This design was run with modified .lib files in place of the original ASAP7 PDK's. Gate delays, capacitances and power were changed (see the excerpt below), so these are not the results of the original ASAP7. The PDK's .lef, .gds and wire RC files are unchanged.

$ cat src/rtl/conv_pkg.sv
// Shared types and elaboration-time helpers for the streaming 2D convolution engine.
package conv_pkg;

  typedef enum logic [2:0] {
    ST_IDLE,
    ST_LOAD,
    ST_MAC,
    ST_EMIT,
    ST_DONE
  } conv_state_t;

  // Working widths for the shift/saturate helper; wide enough for any practical ACC_W.
  localparam int SAT_W = 128;
  localparam int RES_W = 64;

  function automatic int out_dim(input int size, input int size_ker, input int stride);
    return (stride < 1) ? 1 : ((size - size_ker) / stride + 1);
  endfunction

  function automatic int acc_width(input int width_bit, input int size_ker);
    return 2 * width_bit + $clog2(size_ker * size_ker);
  endfunction

  function automatic logic signed [RES_W-1:0] sat_shift(input logic signed [SAT_W-1:0] acc,
                                                        input int frac,
                                                        input int width_bit);
    logic signed [SAT_W-1:0] shifted;
    logic signed [SAT_W-1:0] max_v;
    logic signed [SAT_W-1:0] min_v;
    logic signed [SAT_W-1:0] res;
    shifted = acc >>> frac;
    max_v   = (SAT_W'(1) <<< (width_bit - 1)) - SAT_W'(1);
    min_v   = ~max_v;
    if (shifted > max_v)      res = max_v;
    else if (shifted < min_v) res = min_v;
    else                      res = shifted;
    return RES_W'(res);
  endfunction

endpackage

$ cat src/rtl/conv_mac_sat.sv
// Single shared multiply-accumulate with clear/enable, followed by the
// arithmetic-shift and saturate stage that forms the output sample.
module conv_mac_sat
  import conv_pkg::*;
#(
  parameter int WIDTH_BIT = 16,
  parameter int ACC_W     = 36,
  parameter int FRAC      = 0
) (
  input  logic                        clock,
  input  logic                        nreset,
  input  logic                        i_clr,
  input  logic                        i_en,
  input  logic signed [WIDTH_BIT-1:0] i_pix,
  input  logic signed [WIDTH_BIT-1:0] i_coef,
  output logic signed [WIDTH_BIT-1:0] o_data
);

  logic signed [2*WIDTH_BIT-1:0] w_prod;
  logic signed [ACC_W-1:0]       w_prod_ext;
  logic signed [ACC_W-1:0]       r_acc;
  logic signed [SAT_W-1:0]       w_acc_ext;
  logic signed [RES_W-1:0]       w_sat;

  assign w_prod     = i_pix * i_coef;
  assign w_prod_ext = ACC_W'(w_prod);

  always_ff @(posedge clock or negedge nreset) begin
    if (!nreset) begin
      r_acc <= '0;
    end else if (i_clr) begin
      r_acc <= '0;
    end else if (i_en) begin
      r_acc <= r_acc + w_prod_ext;
    end
  end

  // Accumulator is held during EMIT, so the output stays stable under backpressure.
  assign w_acc_ext = SAT_W'(r_acc);
  assign w_sat     = sat_shift(w_acc_ext, FRAC, WIDTH_BIT);
  assign o_data    = WIDTH_BIT'(w_sat);

endmodule

$ cat src/rtl/conv2_stream.sv
// Streaming valid-mode 2D correlation: captures image and kernel on start, walks
// output windows row-major through one shared MAC and emits each result on a valid/ready port.
module conv2_stream
  import conv_pkg::*;
#(
  parameter int SIZE      = 8,
  parameter int SIZEKer   = 3,
  parameter int WIDTH_BIT = 16,
  parameter int STRIDE    = 1,
  parameter int FRAC      = 0
) (
  input  logic                        clock,
  input  logic                        nreset,
  input  logic                        start,
  input  logic signed [WIDTH_BIT-1:0] inpMatrixI [SIZE][SIZE],
  input  logic signed [WIDTH_BIT-1:0] inpKernel  [SIZEKer][SIZEKer],
  output logic                        busy,
  output logic                        done,
  output logic                        outValid,
  input  logic                        outReady,
  output logic signed [WIDTH_BIT-1:0] outData,
  output logic [$clog2(out_dim(SIZE, SIZEKer, STRIDE)):0] outRow,
  output logic [$clog2(out_dim(SIZE, SIZEKer, STRIDE)):0] outCol,
  output logic                        outLast
);

  localparam int OUT   = out_dim(SIZE, SIZEKer, STRIDE);
  localparam int ACC_W = acc_width(WIDTH_BIT, SIZEKer);
  localparam int RC_W  = $clog2(OUT) + 1;
  localparam int IDX_W = (SIZE > 1) ? $clog2(SIZE) : 1;
  localparam int KI_W  = (SIZEKer > 1) ? $clog2(SIZEKer) : 1;

  localparam logic [KI_W-1:0] KI_LAST = KI_W'(SIZEKer - 1);
  localparam logic [RC_W-1:0] RC_LAST = RC_W'(OUT - 1);

  if (STRIDE < 1) begin : g_bad_stride
    $error("conv2_stream: STRIDE must be at least 1");
  end
  if (SIZEKer > SIZE) begin : g_bad_ker
    $error("conv2_stream: SIZEKer must not exceed SIZE");
  end
  if (FRAC >= WIDTH_BIT) begin : g_bad_frac
    $error("conv2_stream: FRAC must be below WIDTH_BIT");
  end

  conv_state_t r_state;
  conv_state_t w_state_nxt;

  logic signed [WIDTH_BIT-1:0] r_img [SIZE][SIZE];
  logic signed [WIDTH_BIT-1:0] r_ker [SIZEKer][SIZEKer];

  logic [KI_W-1:0]  r_ki;
  logic [KI_W-1:0]  r_kj;
  logic [RC_W-1:0]  r_row;
  logic [RC_W-1:0]  r_col;
  logic [IDX_W-1:0] w_ir;
  logic [IDX_W-1:0] w_ic;

  logic w_accept;
  logic w_fire;
  logic w_last_term;
  logic w_last_out;
  logic w_clr;
  logic w_en;
  logic signed [WIDTH_BIT-1:0] w_pix;
  logic signed [WIDTH_BIT-1:0] w_coef;

  assign w_accept    = start && ((r_state == ST_IDLE) || (r_state == ST_DONE));
  assign w_fire      = (r_state == ST_EMIT) && outReady;
  assign w_last_term = (r_ki == KI_LAST) && (r_kj == KI_LAST);
  assign w_last_out  = (r_row == RC_LAST) && (r_col == RC_LAST);

  always_ff @(posedge clock or negedge nreset) begin
    if (!nreset) begin
      r_state <= ST_IDLE;
    end else begin
      r_state <= w_state_nxt;
    end
  end

  always_comb begin
    w_state_nxt = r_state;
    case (r_state)
      ST_IDLE, ST_DONE: if (start) w_state_nxt = ST_LOAD;
      ST_LOAD:          w_state_nxt = ST_MAC;
      ST_MAC:           if (w_last_term) w_state_nxt = ST_EMIT;
      ST_EMIT: begin
        if (outReady) w_state_nxt = w_last_out ? ST_DONE : ST_MAC;
      end
      default:          w_state_nxt = ST_IDLE;
    endcase
  end

  // Image and kernel are plain data: loaded only on an accepted start, never cleared.
  always_ff @(posedge clock) begin
    if (w_accept) begin
      r_img <= inpMatrixI;
      r_ker <= inpKernel;
    end
  end

  always_ff @(posedge clock or negedge nreset) begin
    if (!nreset) begin
      r_ki  <= '0;
      r_kj  <= '0;
      r_row <= '0;
      r_col <= '0;
    end else begin
      case (r_state)
        ST_LOAD: begin
          r_ki  <= '0;
          r_kj  <= '0;
          r_row <= '0;
          r_col <= '0;
        end
        ST_MAC: begin
          if (r_kj == KI_LAST) begin
            r_kj <= '0;
            r_ki <= (r_ki == KI_LAST) ? '0 : r_ki + KI_W'(1);
          end else begin
            r_kj <= r_kj + KI_W'(1);
          end
        end
        ST_EMIT: begin
          if (outReady && !w_last_out) begin
            if (r_col == RC_LAST) begin
              r_col <= '0;
              r_row <= r_row + RC_W'(1);
            end else begin
              r_col <= r_col + RC_W'(1);
            end
          end
        end
        default: ;
      endcase
    end
  end

  assign w_ir   = IDX_W'(int'(r_row) * STRIDE + int'(r_ki));
  assign w_ic   = IDX_W'(int'(r_col) * STRIDE + int'(r_kj));
  assign w_pix  = r_img[w_ir][w_ic];
  assign w_coef = r_ker[r_ki][r_kj];
  assign w_clr  = (r_state == ST_LOAD) || w_fire;
  assign w_en   = (r_state == ST_MAC);

  conv_mac_sat #(
    .WIDTH_BIT(WIDTH_BIT),
    .ACC_W    (ACC_W),
    .FRAC     (FRAC)
  ) u_mac (
    .clock  (clock),
    .nreset (nreset),
    .i_clr  (w_clr),
    .i_en   (w_en),
    .i_pix  (w_pix),
    .i_coef (w_coef),
    .o_data (outData)
  );

  assign busy     = (r_state == ST_LOAD) || (r_state == ST_MAC) || (r_state == ST_EMIT);
  assign done     = (r_state == ST_DONE);
  assign outValid = (r_state == ST_EMIT);
  assign outLast  = outValid && w_last_out;
  assign outRow   = r_row;
  assign outCol   = r_col;

endmodule
$ cat config.mk
export PLATFORM = asap7
export DESIGN_NAME = conv2_stream
export DESIGN_NICKNAME = d
export VERILOG_FILES = /design/src/rtl/conv_pkg.sv /design/src/rtl/conv_mac_sat.sv /design/src/rtl/conv2_stream.sv
export SDC_FILE = /design/constraint.sdc
export NUM_CORES = 2
export LEC_CHECK = 0
export BC_NLDM_LIB_FILES = /design/modified/asap7sc7p5t_AO_RVT_FF_nldm_211120.lib /design/modified/asap7sc7p5t_INVBUF_RVT_FF_nldm_220122.lib /design/modified/asap7sc7p5t_OA_RVT_FF_nldm_211120.lib /design/modified/asap7sc7p5t_SIMPLE_RVT_FF_nldm_211120.lib /design/modified/asap7sc7p5t_SEQ_RVT_FF_nldm_220123.lib
export BUFFER_PORTS_ARGS = -buffer_cell BUFx2_ASAP7_75t_R
export CORE_ASPECT_RATIO = 1.75
export CORE_UTILIZATION = 54
export CORNER = BC
export CTS_CLUSTER_DIAMETER = 8
export CTS_CLUSTER_SIZE = 10
export DETAILED_ROUTE_END_ITERATION = 6
export HOLD_SLACK_MARGIN = 8.0
export PLACE_DENSITY = 0.83
export SYNTH_ARGS = -nofsm -noshare
export SYNTH_HDL_FRONTEND = slang
export SYNTH_HIERARCHICAL = 1
export SYNTH_MINIMUM_KEEP_SIZE = 0
export SYNTH_SLANG_ARGS = --single-unit
$ cat constraint.sdc
# times in ps, capacitances in fF
create_clock -name clock -period 2090 [get_ports clock]
set_input_delay 209 -clock clock [delete_from_list [all_inputs] [get_ports clock]]
set_output_delay 209 -clock clock [all_outputs]
set_load 5 [all_outputs]
$ cat asap7_excerpts/config.mk
# Excerpt of asap7/config.mk
# The design's config.mk overrides what is set with ?=.
export DONT_USE_CELLS          = *x1p*_ASAP7* *xp*_ASAP7*
export DONT_USE_CELLS          += SDF* ICG*
export IO_PLACER_H             ?= M4
export IO_PLACER_V             ?= M5
export MIN_ROUTING_LAYER       ?= M2
export MIN_CLK_ROUTING_LAYER   ?= M4
export MAX_ROUTING_LAYER       ?= M7
$ cat asap7_excerpts/tech.lef
# Excerpt of asap7/lef/asap7_tech_1x_201209.lef
LAYER M1
  TYPE ROUTING ;
  DIRECTION VERTICAL ;
  PITCH 0.036 ;
  WIDTH 0.018 ;
END M1
LAYER M2
  TYPE ROUTING ;
  DIRECTION HORIZONTAL ;
  WIDTH 0.018 ;
  PITCH 0.045 0.036 ;
END M2
LAYER M3
  TYPE ROUTING ;
  DIRECTION VERTICAL ;
  PITCH 0.036 ;
  WIDTH 0.018 ;
END M3
LAYER M4
  TYPE ROUTING ;
  DIRECTION HORIZONTAL ;
  PITCH 0.048 ;
  WIDTH 0.024 ;
END M4
LAYER M5
  TYPE ROUTING ;
  DIRECTION VERTICAL ;
  PITCH 0.048 ;
  WIDTH 0.024 ;
END M5
LAYER M6
  TYPE ROUTING ;
  DIRECTION HORIZONTAL ;
  PITCH 0.064 ;
  WIDTH 0.032 ;
END M6
LAYER M7
  TYPE ROUTING ;
  DIRECTION VERTICAL ;
  PITCH 0.064 ;
  WIDTH 0.032 ;
  TYPE ROUTING ;
  DIRECTION VERTICAL ;
END M7
# Excerpt of asap7/lef/asap7sc7p5t_28_R_1x_220121a.lef
SITE asap7sc7p5t
  CLASS CORE ;
  SIZE 0.054 BY 0.270 ;
END asap7sc7p5t
$ cat asap7_excerpts/setRC.tcl
# Excerpt of asap7/setRC.tcl
# kohm/um and fF/um, for estimates until the routed wires are extracted.
set_layer_rc -layer M2 -resistance 4.62311E-02 -capacitance 1.84542E-01
set_layer_rc -layer M3 -resistance 3.63251E-02 -capacitance 1.53955E-01
set_layer_rc -layer M4 -resistance 2.03083E-02 -capacitance 1.89434E-01
set_layer_rc -layer M5 -resistance 1.93005E-02 -capacitance 1.71593E-01
set_layer_rc -layer M6 -resistance 1.18619E-02 -capacitance 1.76146E-01
set_layer_rc -layer M7 -resistance 1.25311E-02 -capacitance 1.47030E-01
set_wire_rc -signal -resistance 3.23151E-02 -capacitance 1.73323E-01
set_wire_rc -clock -resistance 5.13971E-02 -capacitance 1.44549E-01
$ cat asap7_excerpts/modified/cells.lib
/* modified .lib (not the original values) */
/* Excerpt of the modified library that the flow read. Cells: for some kinds of gate, the type with
   the most instances after synthesis. Some cells of the worst setup path after layout are included.
   Some of that path's arcs have their delay table, with only the index points near the path's slews
   and loads. Where several tables fit an arc's edges, the slowest sets its delay; tables that set
   no delay on this path are left out. The other tables are samples, cut to their first index
   points. Units and nominal conditions, the same in each file, are given once. Other cells,
   attributes and tables are omitted. */
/* /design/modified/asap7sc7p5t_AO_RVT_FF_nldm_211120.lib (modified) */
library (asap7sc7p5t_AO_RVT_FF_nldm_211120) {
  delay_model : table_lookup;
  capacitive_load_unit (1,ff);
  leakage_power_unit : "1pW";
  time_unit : "1ps";
  voltage_unit : "1V";
  input_threshold_pct_fall : 50;
  input_threshold_pct_rise : 50;
  nom_voltage : 0.77;
  output_threshold_pct_fall : 50;
  output_threshold_pct_rise : 50;
  slew_lower_threshold_pct_fall : 10;
  slew_lower_threshold_pct_rise : 10;
  slew_upper_threshold_pct_fall : 90;
  slew_upper_threshold_pct_rise : 90;
  lu_table_template (delay_template_7x7_x1) {
    variable_1 : input_net_transition;
    variable_2 : total_output_net_capacitance;
  }
  power_lut_template (power_template_7x7_x1) {
    variable_1 : input_transition_time;
    variable_2 : total_output_net_capacitance;
  }
  cell (AO21x1_ASAP7_75t_R) {
    area : 0.08748;
    leakage_power () {
      value : 139.426;
    }
    pin (Y) {
      direction : output;
      function : "(A1 * A2) + (B)";
      max_capacitance : 46.08;
      internal_power () {
        related_pin : "B";
        when : "(!A1 * !A2)";
        rise_power (power_template_7x7_x1) {
          index_1 ("5, 10");
          index_2 ("0.72, 1.44, 2.88");
          values ( \
            "0.165669, 0.173463, 0.180222", \
            "0.157714, 0.164127, 0.171123" \
          );
        }
      }
    }
    pin (A1) {
      direction : input;
      capacitance : 0.564207;
    }
    pin (A2) {
      direction : input;
      capacitance : 0.577097;
    }
    pin (B) {
      direction : input;
      capacitance : 0.577361;
    }
  }
  cell (AO33x2_ASAP7_75t_R) {
    area : 0.1458;
    pin (Y) {
      direction : output;
      function : "(A1 * A2 * A3) + (B1 * B2 * B3)";
      max_capacitance : 92.16;
      timing () {
        related_pin : "A1";
        timing_sense : positive_unate;
        timing_type : combinational;
        when : "(A2 * A3 * B1 * B2 * !B3)";
        cell_fall (delay_template_7x7_x1) {
          index_1 ("160, 320");
          index_2 ("1.44, 2.88");
          values ( \
            "49.9183, 52.9875", \
            "65.2455, 68.6672" \
          );
        }
      }
    }
    pin (A1) {
      direction : input;
      capacitance : 0.496725;
    }
    pin (A2) {
      direction : input;
      capacitance : 0.438138;
    }
    pin (A3) {
      direction : input;
      capacitance : 0.468547;
    }
    pin (B1) {
      direction : input;
      capacitance : 0.527219;
    }
    pin (B2) {
      direction : input;
      capacitance : 0.474194;
    }
    pin (B3) {
      direction : input;
      capacitance : 0.493651;
    }
  }
}
/* /design/modified/asap7sc7p5t_INVBUF_RVT_FF_nldm_220122.lib (modified) */
library (asap7sc7p5t_INVBUF_RVT_FF_nldm_211120) {
  lu_table_template (delay_template_7x7_x1) {
    variable_1 : input_net_transition;
    variable_2 : total_output_net_capacitance;
  }
  cell (BUFx2_ASAP7_75t_R) {
    area : 0.0729;
    leakage_power () {
      value : 192.223;
    }
    pin (Y) {
      direction : output;
      function : "A";
      max_capacitance : 92.16;
    }
    pin (A) {
      direction : input;
      capacitance : 0.473174;
    }
  }
  cell (BUFx3_ASAP7_75t_R) {
    area : 0.08748;
    pin (Y) {
      direction : output;
      function : "A";
      max_capacitance : 92.16;
      timing () {
        related_pin : "A";
        timing_sense : positive_unate;
        timing_type : combinational;
        cell_fall (delay_template_7x7_x1) {
          index_1 ("10, 20");
          index_2 ("23.04, 46.08");
          values ( \
            "33.5999, 52.4", \
            "36.8456, 55.6258" \
          );
        }
      }
    }
    pin (A) {
      direction : input;
      capacitance : 0.568681;
    }
  }
  cell (INVx1_ASAP7_75t_R) {
    area : 0.04374;
    leakage_power () {
      value : 73.3864;
    }
    pin (Y) {
      direction : output;
      function : "!A";
      max_capacitance : 46.08;
    }
    pin (A) {
      direction : input;
      capacitance : 0.50595;
    }
  }
  cell (INVx3_ASAP7_75t_R) {
    area : 0.0729;
    pin (Y) {
      direction : output;
      function : "!A";
      max_capacitance : 92.16;
      timing () {
        related_pin : "A";
        timing_sense : negative_unate;
        timing_type : combinational;
        cell_fall (delay_template_7x7_x1) {
          index_1 ("80, 160");
          index_2 ("11.52, 23.04, 46.08");
          values ( \
            "27.8658, 41.4994, 62.1976", \
            "35.7798, 54.1816, 81.4515" \
          );
        }
      }
    }
    pin (A) {
      direction : input;
      capacitance : 1.44999;
    }
  }
}
/* /design/modified/asap7sc7p5t_OA_RVT_FF_nldm_211120.lib (modified) */
library (asap7sc7p5t_OA_RVT_FF_nldm_211120) {
  lu_table_template (delay_template_7x7_x1) {
    variable_1 : input_net_transition;
    variable_2 : total_output_net_capacitance;
  }
  cell (OA21x2_ASAP7_75t_R) {
    area : 0.10206;
    leakage_power () {
      value : 332.684;
    }
    pin (Y) {
      direction : output;
      function : "(A1 * B) + (A2 * B)";
      max_capacitance : 92.16;
    }
    pin (A1) {
      direction : input;
      capacitance : 0.513236;
    }
    pin (A2) {
      direction : input;
      capacitance : 0.538247;
    }
    pin (B) {
      direction : input;
      capacitance : 0.528146;
    }
  }
  cell (OAI22x1_ASAP7_75t_R) {
    area : 0.1458;
    pin (Y) {
      direction : output;
      function : "(!A1 * !A2) + (!B1 * !B2)";
      max_capacitance : 46.08;
      timing () {
        related_pin : "B2";
        timing_sense : negative_unate;
        timing_type : combinational;
        when : "(A1 * A2 * !B1)";
        cell_rise (delay_template_7x7_x1) {
          index_1 ("10, 20, 40");
          index_2 ("0.72, 1.44");
          values ( \
            "12.9985, 15.3189", \
            "16.4608, 19.166", \
            "21.33, 24.8121" \
          );
        }
      }
    }
    pin (A1) {
      direction : input;
      capacitance : 0.994041;
    }
    pin (A2) {
      direction : input;
      capacitance : 1.10821;
    }
    pin (B1) {
      direction : input;
      capacitance : 0.916644;
    }
    pin (B2) {
      direction : input;
      capacitance : 1.03689;
    }
  }
}
/* /design/modified/asap7sc7p5t_SIMPLE_RVT_FF_nldm_211120.lib (modified) */
library (asap7sc7p5t_SIMPLE_RVT_FF_nldm_250407) {
  lu_table_template (delay_template_7x7) {
    variable_1 : input_net_transition;
    variable_2 : total_output_net_capacitance;
  }
  power_lut_template (power_template_7x7) {
    variable_1 : input_transition_time;
    variable_2 : total_output_net_capacitance;
  }
  cell (AND2x2_ASAP7_75t_R) {
    area : 0.08748;
    cell_leakage_power : 254.977;
    leakage_power () {
      value : 254.977;
    }
    pin (Y) {
      direction : output;
      function : "(A * B)";
      max_capacitance : 92.16;
    }
    pin (A) {
      direction : input;
      capacitance : 0.548561;
    }
    pin (B) {
      direction : input;
      capacitance : 0.559701;
    }
  }
  cell (AND3x1_ASAP7_75t_R) {
    area : 0.08748;
    pin (Y) {
      direction : output;
      function : "(A * B * C)";
      max_capacitance : 46.08;
      timing () {
        related_pin : "A";
        timing_sense : positive_unate;
        timing_type : combinational;
        cell_fall (delay_template_7x7) {
          index_1 ("40, 80, 160");
          index_2 ("23.04, 46.08");
          values ( \
            "84.0961, 147.922", \
            "89.7397, 153.602", \
            "97.2682, 161.134" \
          );
        }
      }
    }
    pin (A) {
      direction : input;
      capacitance : 0.633722;
    }
    pin (B) {
      direction : input;
      capacitance : 0.594074;
    }
    pin (C) {
      direction : input;
      capacitance : 0.626054;
    }
  }
  cell (FAx1_ASAP7_75t_R) {
    area : 0.20412;
    cell_leakage_power : 191.968;
    leakage_power () {
      value : 191.968;
    }
    pin (CON) {
      direction : output;
      function : "(!A * !B) + (!A * !CI) + (!B * !CI)";
      max_capacitance : 46.08;
    }
    pin (SN) {
      direction : output;
      function : "(A * B * !CI) + (A * !B * CI) + (!A * B * CI) + (!A * !B * !CI)";
      max_capacitance : 46.08;
    }
    pin (A) {
      direction : input;
      capacitance : 1.83895;
    }
    pin (B) {
      direction : input;
      capacitance : 2.01778;
    }
    pin (CI) {
      direction : input;
      capacitance : 1.48616;
    }
  }
  cell (MAJx2_ASAP7_75t_R) {
    area : 0.13122;
    pin (Y) {
      direction : output;
      function : "(A * B) + (A * C) + (B * C)";
      max_capacitance : 92.16;
      timing () {
        related_pin : "B";
        timing_sense : positive_unate;
        timing_type : combinational;
        when : "(A * !C)";
        cell_fall (delay_template_7x7) {
          index_1 ("160, 320");
          index_2 ("1.44, 2.88");
          values ( \
            "78.1376, 82.83", \
            "103.975, 109.358" \
          );
        }
      }
    }
    pin (A) {
      direction : input;
      capacitance : 0.59408;
    }
    pin (B) {
      direction : input;
      capacitance : 1.12563;
    }
    pin (C) {
      direction : input;
      capacitance : 0.969354;
    }
  }
  cell (NAND2x1_ASAP7_75t_R) {
    area : 0.08748;
    cell_leakage_power : 131.441;
    leakage_power () {
      value : 131.441;
    }
    pin (Y) {
      direction : output;
      function : "(!A) + (!B)";
      max_capacitance : 46.08;
      timing () {
        related_pin : "A";
        timing_sense : negative_unate;
        timing_type : combinational;
        cell_rise (delay_template_7x7) {
          index_1 ("5, 10");
          index_2 ("0.72, 1.44");
          values ( \
            "9.22838, 11.6111", \
            "11.1788, 13.5758" \
          );
        }
      }
    }
    pin (A) {
      direction : input;
      capacitance : 0.852394;
    }
    pin (B) {
      direction : input;
      capacitance : 0.853634;
    }
  }
  cell (NOR2x1_ASAP7_75t_R) {
    area : 0.08748;
    cell_leakage_power : 120.646;
    leakage_power () {
      value : 120.646;
    }
    pin (Y) {
      direction : output;
      function : "(!A * !B)";
      max_capacitance : 46.08;
      timing () {
        related_pin : "A";
        timing_sense : negative_unate;
        timing_type : combinational;
        cell_rise (delay_template_7x7) {
          index_1 ("5, 10");
          index_2 ("0.72, 1.44");
          values ( \
            "7.13901, 9.12662", \
            "8.42133, 10.4724" \
          );
        }
      }
      internal_power () {
        related_pin : "B";
        rise_power (power_template_7x7) {
          index_1 ("5, 10, 20");
          index_2 ("0.72, 1.44");
          values ( \
            "0.617744, 0.63202", \
            "0.601871, 0.61371", \
            "0.599066, 0.605073" \
          );
        }
      }
    }
    pin (A) {
      direction : input;
      capacitance : 0.795291;
    }
    pin (B) {
      direction : input;
      capacitance : 0.806059;
    }
  }
  cell (OR2x2_ASAP7_75t_R) {
    area : 0.08748;
    cell_leakage_power : 205.054;
    leakage_power () {
      value : 205.054;
    }
    pin (Y) {
      direction : output;
      function : "(A) + (B)";
      max_capacitance : 92.16;
    }
    pin (A) {
      direction : input;
      capacitance : 0.407624;
    }
    pin (B) {
      direction : input;
      capacitance : 0.40615;
    }
  }
  cell (OR5x1_ASAP7_75t_R) {
    area : 0.11664;
    pin (Y) {
      direction : output;
      function : "(A) + (B) + (C) + (D) + (E)";
      max_capacitance : 46.08;
      timing () {
        related_pin : "E";
        timing_sense : positive_unate;
        timing_type : combinational;
        cell_fall (delay_template_7x7) {
          index_1 ("5, 10, 20");
          index_2 ("11.52, 23.04, 46.08");
          values ( \
            "51.7157, 74.0881, 117.891", \
            "52.3985, 74.7688, 118.572", \
            "53.5773, 75.9637, 119.769" \
          );
        }
      }
    }
    pin (A) {
      direction : input;
      capacitance : 0.402811;
    }
    pin (B) {
      direction : input;
      capacitance : 0.370959;
    }
    pin (C) {
      direction : input;
      capacitance : 0.369537;
    }
    pin (D) {
      direction : input;
      capacitance : 0.369825;
    }
    pin (E) {
      direction : input;
      capacitance : 0.398771;
    }
  }
  cell (TIEHIx1_ASAP7_75t_R) {
    area : 0.04374;
    cell_leakage_power : 2.15347;
    leakage_power () {
      value : 2.15347;
    }
    pin (H) {
      direction : output;
      function : "1";
    }
  }
  cell (XNOR2x2_ASAP7_75t_R) {
    area : 0.16038;
    cell_leakage_power : 196.044;
    leakage_power () {
      value : 196.044;
    }
    pin (Y) {
      direction : output;
      function : "(A * B) + (!A * !B)";
      max_capacitance : 92.16;
    }
    pin (A) {
      direction : input;
      capacitance : 1.10388;
    }
    pin (B) {
      direction : input;
      capacitance : 1.03463;
    }
  }
  cell (XOR2x2_ASAP7_75t_R) {
    area : 0.16038;
    pin (Y) {
      direction : output;
      function : "(A * !B) + (!A * B)";
      max_capacitance : 92.16;
      timing () {
        related_pin : "B";
        timing_sense : positive_unate;
        timing_type : combinational;
        when : "!A";
        cell_fall (delay_template_7x7) {
          index_1 ("5, 10, 20");
          index_2 ("1.44, 2.88");
          values ( \
            "29.6541, 33.7257", \
            "31.5428, 35.6123", \
            "35.2229, 39.2891" \
          );
        }
      }
    }
    pin (A) {
      direction : input;
      capacitance : 1.01574;
    }
    pin (B) {
      direction : input;
      capacitance : 1.10337;
    }
  }
}
/* /design/modified/asap7sc7p5t_SEQ_RVT_FF_nldm_220123.lib (modified) */
library (asap7sc7p5t_SEQ_RVT_FF_nldm_220123) {
  lu_table_template (delay_template_7x7) {
    variable_1 : input_net_transition;
    variable_2 : total_output_net_capacitance;
  }
  power_lut_template (passive_power_template_7x1) {
    variable_1 : input_transition_time;
  }
  cell (DFFASRHQNx1_ASAP7_75t_R) {
    area : 0.37908;
    pin (QN) {
      direction : output;
      function : "IQN";
      max_capacitance : 46.08;
      timing () {
        related_pin : "CLK";
        timing_sense : non_unate;
        timing_type : rising_edge;
        cell_fall (delay_template_7x7) {
          index_1 ("5, 10, 20");
          index_2 ("0.72, 1.44, 2.88");
          values ( \
            "44.5573, 49.3377, 57.0431", \
            "46.4266, 51.213, 58.9193", \
            "49.8453, 54.6242, 62.3409" \
          );
        }
      }
    }
    pin (CLK) {
      direction : input;
      capacitance : 0.472963;
    }
    pin (D) {
      direction : input;
      capacitance : 0.586023;
    }
    pin (RESETN) {
      direction : input;
      capacitance : 0.754734;
    }
    pin (SETN) {
      direction : input;
      capacitance : 1.09459;
    }
    ff (IQN,IQNN) {
      clear : "!SETN";
      clocked_on : "CLK";
      next_state : "!D";
      preset : "!RESETN";
    }
  }
  cell (DFFHQNx1_ASAP7_75t_R) {
    area : 0.2916;
    leakage_power () {
      value : 236.596;
    }
    pin (QN) {
      direction : output;
      function : "IQN";
      max_capacitance : 46.08;
    }
    pin (CLK) {
      direction : input;
      capacitance : 0.490689;
      internal_power () {
        when : "(!D * !QN)";
        fall_power (passive_power_template_7x1) {
          index_1 ("5, 10");
          values ( \
            "1.35039, 1.33949" \
          );
        }
      }
    }
    pin (D) {
      direction : input;
      capacitance : 0.584069;
    }
    ff (IQN,IQNN) {
      clocked_on : "CLK";
      next_state : "!D";
    }
  }
}
# results with the modified .lib
Cells and area after synthesis, for the excerpt's cell types
- cells by type (cell ; count ; total area (sq um)):
    AO21x1 ; 1334 ; 116.698
    NOR2x1 ; 1227 ; 107.338
    DFFHQNx1 ; 1168 ; 340.589
    NAND2x1 ; 549 ; 48.027
    INVx1 ; 547 ; 23.926
    BUFx2 ; 523 ; 38.127
    AND2x2 ; 362 ; 31.668
    FAx1 ; 291 ; 59.399
    OR2x2 ; 134 ; 11.722
    AND3x1 ; 132 ; 11.547
    OA21x2 ; 129 ; 13.166
    AO33x2 ; 112 ; 16.330
    XNOR2x2 ; 89 ; 14.274
    OAI22x1 ; 84 ; 12.247
    XOR2x2 ; 73 ; 11.708
    DFFASRHQNx1 ; 51 ; 19.333
    MAJx2 ; 50 ; 6.561
    BUFx3 ; 39 ; 3.412
    OR5x1 ; 19 ; 2.216
    TIEHIx1 ; 2 ; 0.087
    types not in the excerpt (24) ; 467 ; 59.195
    all cells ; 7382 ; 947.569

Worst setup path after layout, arc by arc
Loads are pin plus wire capacitance. Wire resistance can move a delay away from a plain table lookup.
- path kind: reg-to-reg
- clock arrival at the launching flip-flop: 90.5 ps
- arc by arc (cell ; timing arc ; transitions ; input wire delay (ps) ; input transition (ps) ; fanout ; load (fF) ; cell delay (ps) ; arrival at the output (ps)):
    DFFASRHQNx1 ; CLK -> QN ; rise -> fall ; 0.0 ; 9.3 ; 1 ; 0.58 ; 45.3 ; 135.8
    BUFx3 ; A -> Y ; fall -> fall ; 0.0 ; 16.1 ; 36 ; 24.11 ; 26.6 ; 162.3
    INVx1 ; A -> Y ; fall -> rise ; 3.6 ; 53.4 ; 13 ; 13.76 ; 55.1 ; 221.1
    FAx1 ; B -> CON ; rise -> fall ; 1.3 ; 90.5 ; 2 ; 5.06 ; 84.7 ; 307.0
    FAx1 ; CON -> SN ; fall -> rise ; 0.0 ; 113.9 ; 1 ; 0.82 ; 41.6 ; 348.6
    BUFx3 ; A -> Y ; rise -> rise ; 0.1 ; 56.8 ; 34 ; 31.82 ; 32.9 ; 381.6
    INVx3 ; A -> Y ; rise -> fall ; 40.0 ; 139.3 ; 44 ; 35.31 ; 54.0 ; 475.6
    AND3x1 ; A -> Y ; fall -> fall ; 1.7 ; 105.2 ; 31 ; 26.16 ; 90.9 ; 568.2
    AO33x2 ; A1 -> Y ; fall -> fall ; 12.3 ; 178.6 ; 1 ; 0.57 ; 49.8 ; 630.3
    AO221x1 ; C -> Y ; fall -> fall ; 0.0 ; 10.7 ; 1 ; 2.95 ; 26.7 ; 657.1
    OA21x2 ; A1 -> Y ; fall -> fall ; 1.2 ; 20.4 ; 1 ; 0.57 ; 23.2 ; 681.5
    OR5x1 ; E -> Y ; fall -> fall ; 0.0 ; 7.4 ; 25 ; 20.97 ; 62.8 ; 744.3
    [... 5 more ...] ; n/a ; n/a ; n/a ; n/a ; n/a ; n/a ; n/a ; n/a
    FAx1 ; B -> CON ; fall -> rise ; 0.2 ; 113.2 ; 1 ; 0.72 ; 57.9 ; 1329.2
    FAx1 ; CON -> SN ; rise -> fall ; 0.0 ; 71.9 ; 1 ; 0.65 ; 25.9 ; 1355.0
    INVx1 ; A -> Y ; fall -> rise ; 0.0 ; 49.1 ; 1 ; 2.21 ; 19.8 ; 1374.9
    FAx1 ; B -> SN ; rise -> fall ; 0.2 ; 24.9 ; 5 ; 6.02 ; 156.2 ; 1531.2
    MAJx2 ; B -> Y ; fall -> fall ; 0.3 ; 193.2 ; 2 ; 1.87 ; 84.9 ; 1616.4
    MAJx2 ; C -> Y ; fall -> fall ; 0.1 ; 22.3 ; 1 ; 1.36 ; 37.9 ; 1654.4
    MAJx2 ; C -> Y ; fall -> fall ; 0.1 ; 20.4 ; 1 ; 1.07 ; 36.5 ; 1691.1
    MAJx2 ; C -> Y ; fall -> fall ; 0.1 ; 17.8 ; 1 ; 1.16 ; 35.8 ; 1727.0
    MAJx2 ; C -> Y ; fall -> fall ; 0.1 ; 17.4 ; 1 ; 0.60 ; 34.0 ; 1761.2
    OA21x2 ; B -> Y ; fall -> fall ; 0.0 ; 15.9 ; 1 ; 1.30 ; 19.3 ; 1780.5
    XOR2x2 ; B -> Y ; fall -> fall ; 0.1 ; 9.6 ; 1 ; 1.05 ; 30.3 ; 1810.9
    OAI22x1 ; B2 -> Y ; fall -> rise ; 0.1 ; 11.7 ; 1 ; 0.62 ; 13.3 ; 1824.2
- arrival time: 1824.3 ps
- data required time: 2157.0 ps
- slack: 332.7 ps

# results with the modified .lib
==> key figures <==
Global routing
  • GRT Total Usage: 0.175
  • Pin count of the biggest net entering global routing: 169
  • Grt ovf: 0
  • First-pass GRT wire length: 40,800 µm
  • Vias in the first global route: 64,500

Yosys
  • Unique cell type count in the Yosys netlist: 44
  • Average size of a mapped cell: 0.128 µm²
  • Top cells by area, synth: DFFHQNx1, AO21x1, NOR2x1
  • Top cells by count, synth: AO21x1, NOR2x1, DFFHQNx1
  • Post-synth top area share: 0.359
  • Area leader, netlist: DFFHQNx1
  • Cell count after synthesis: 7,382
  • Async SR Flop Fraction: 0.0418
  • Most used flip-flop cell after synthesis: DFFHQNx1
  • FF+latch count, synth: 1,219
  • Most common cell in the netlist: AO21x1
  • Post-Syn Area: 948 µm²
  • Synth Warn #: 33
  • Sequential fraction of the synthesis area: 0.380

Floorplan
  • IO Pins: 1,200
  • Core Rows: 204
  • Die X: 33.7 µm
  • Die height: 57.4 µm
  • Core ar.: 0.00174 mm²
  • Die ar.: 0.00193 mm²
  • Initial Util: 0.545

Timing
  • Final period util: 0.841
  • RSZ-0062 raised after global routing: false
  • Fin Setup TNS: 0 ps
  • Worst-margin pin slew: 383 ps
  • Slew HR: -0.195
  • Setup Skew: 12.9 ps
  • Fmax: 569 MHz
  • Fin crit period: 1757 ps
  • Max Slew Vio Count: 80
  • Hold Fails Final Rpt: 0
  • Final setup fails: 0

Routing
  • Via count: 70,700
  • Pre-antenna DRT Iters: 6
  • Avg Vias per Cell: 8.04
  • Routed wire length: 29,100 µm
  • Drt drc: 0
  • Drt initial violations: 2,355
  • Final ANT Viol Nets: 0
  • Routed len/inst: 3.31 µm

Worst setup path
  • Crit Path Class: reg -> reg
  • Worst path max stage delay: 229 ps
  • Worst Setup Start Kind: register
  • R2R cell count: 25
  • Critical R2R Launch: r_ki[1]$_DFFE_PN0P_
  • Buf+Inv Stages, Crit Path: 5
  • Reg-to-Reg End: u_mac/r_acc[34]$_DFFE_PN0P_
  • R2r setup slk: 333 ps
  • Delay-heaviest family, CP: adder cells
  • Worst endpoint data arrival time: 1824 ps
  • Crit path max fanout: 44
  • Slowest cell on the critical path: FAx1
  • Req. time, crit path: 2157 ps
  • Setup crit end kind: register

Run status
  • Failing checks: slew limit
  • Status: finished, violations left

Job
  • Max-cap viol count: 0

CTS
  • PostCTS Resize Cnt: 0
  • CTS max path bufs: 4
  • Sinks on Clock Net: 1,219
  • TritonCTS buffer count: 149
  • Post-CTS Setup Inserts: 0
  • Clk root buf: BUFx16f
  • Clock Latency Late Sink: 99 ps
  • Cts hold-fix bufs: 0
  • CTS clk-pin slew, worst paths: 9 ps
  • TritonCTS clock tree: done
  • H-tree depth: 4

Min path
  • Hold Path End: r_img[945]$_DFFE_PP_
  • Worst Hold Launch: r_img[945]$_DFFE_PP_
  • Hold Crit Class: reg -> reg
  • Hold depth: 2

Cells and area
  • Final nets: 9,725
  • Layout Area Growth over Synthesis: 14.3%
  • Final Non-Filler Cells: 8,792
  • Fin util: 0.622
  • Post-route cell area: 0.00108 mm²
  • Share of layout cells above drive strength 1: 0.293
  • Ant diodes: 0

Placement
  • Port-buffer cells: 1,199
  • Detailed Place HPWL: 22,800 µm
  • Gpl congestion: 0.667
  • Placed Area: 0.00101 mm²
  • Placed cell count: 8,620
[logic make-up after synthesis]
group / synth area share
and+or+nand+nor: 0.232
buffers and inverters: 0.0715
adders and majority gates: 0.0696
other: 0.0000923
DFF: 0.380
AOI/OAI and AO/OA: 0.218
xor gates and xnor gates: 0.0287
[worst reg2reg max path, delay by kind of cell, from the launching register on]
kind                       cells  stage delay (ps)
buffers and inverters          5              232
adders and majority gates     10              970
and+or+nand+nor                2              155
xor gates and xnor gates       2              107
AOI/OAI and AO/OA              6              224
DFF                            1               45
[routing by layer]
| layer | GRT usage | vias up | routed length (µm) |
|---|---|---|---|
| M5 | 0.0741 | 12 | 2030 |
| M2 | 0.351 | 37800 | 8140 |
| M7 | 0 | - | 0 |
| M4 | 0.0712 | 1021 | 4730 |
| M6 | 0 | 0 | 7 |
| M3 | 0.361 | 6502 | 14200 |
| M1 | - | 25300 | - |
[how the worst max path moves through the flow]
stage,startpoint,end,slack [ps],cells after the start
global route,r_ki[1]$_DFFE_PN0P_,u_mac/r_acc[34]$_DFFE_PN0P_,299,25
global placement,r_ki[1]$_DFFE_PN0P_,u_mac/r_acc[34]$_DFFE_PN0P_,407,25
floorplan,r_ki[1]$_DFFE_PN0P_,u_mac/r_acc[35]$_DFFE_PN0P_,712,32
finish,r_ki[1]$_DFFE_PN0P_,u_mac/r_acc[34]$_DFFE_PN0P_,333,25
detailed placement,r_ki[1]$_DFFE_PN0P_,u_mac/r_acc[34]$_DFFE_PN0P_,384,25
CTS,r_ki[1]$_DFFE_PN0P_,u_mac/r_acc[34]$_DFFE_PN0P_,375,25
[state kept, by name (all words and copies together), names as in the netlist]
register     cells
r_ker          144
r_state          3
outCol           4
u_mac/r_acc     36
outRow           4
r_kj             2
r_ki             2
r_img         1024
[layout by cell type (no fill, tap or decap), drive strengths merged, types with 5 or more instances in the layout]
cell,netlist,final
BUF,581,1425
AO21,1334,1334
NOR2,1227,1227
DFFHQN,1168,1168
NAND2,550,550
INV,547,549
AND2,364,364
FA,291,291
AO221,153,153
OR2,134,134
AND3,132,132
OA21,129,129
AO33,112,112
OAI21,104,104
XNOR2,94,94
OAI22,84,84
XOR2,75,75
DFFASRHQN,51,51
TIEHI,2,51
MAJ,50,50
OR3,42,42
AOI21,32,32
OA211,31,31
AO32,19,19
OR5,19,19
AND4,17,17
AO22,16,16
OR4,7,7
AOI211,5,5
[final cells by class]
type	instances	area, µm²
fillers	8424	657
multi-input cells	5033	520
flip-flops and latches	1219	360
repair buffers	1261	94.3
clock buffers	164	66.1
inverters	547	24.0
well taps	511	14.9
tie cells	51	2.23
clock inverters	6	1.69
[through the flow]
| stage | hold WS, ps | worst slack (ps) |
|---|---|---|
| floorplan | 50.5 | 712 |
| global placement | 52.3 | 407 |
| detailed placement | 52.4 | 384 |
| CTS | 53.4 | 375 |
| global route | 54.5 | 299 |
| finish | 53.4 | 333 |
Power is left out: the tool's default activity adds up to more than one toggle a clock period on the data nets, which glitch-free logic cannot reach.
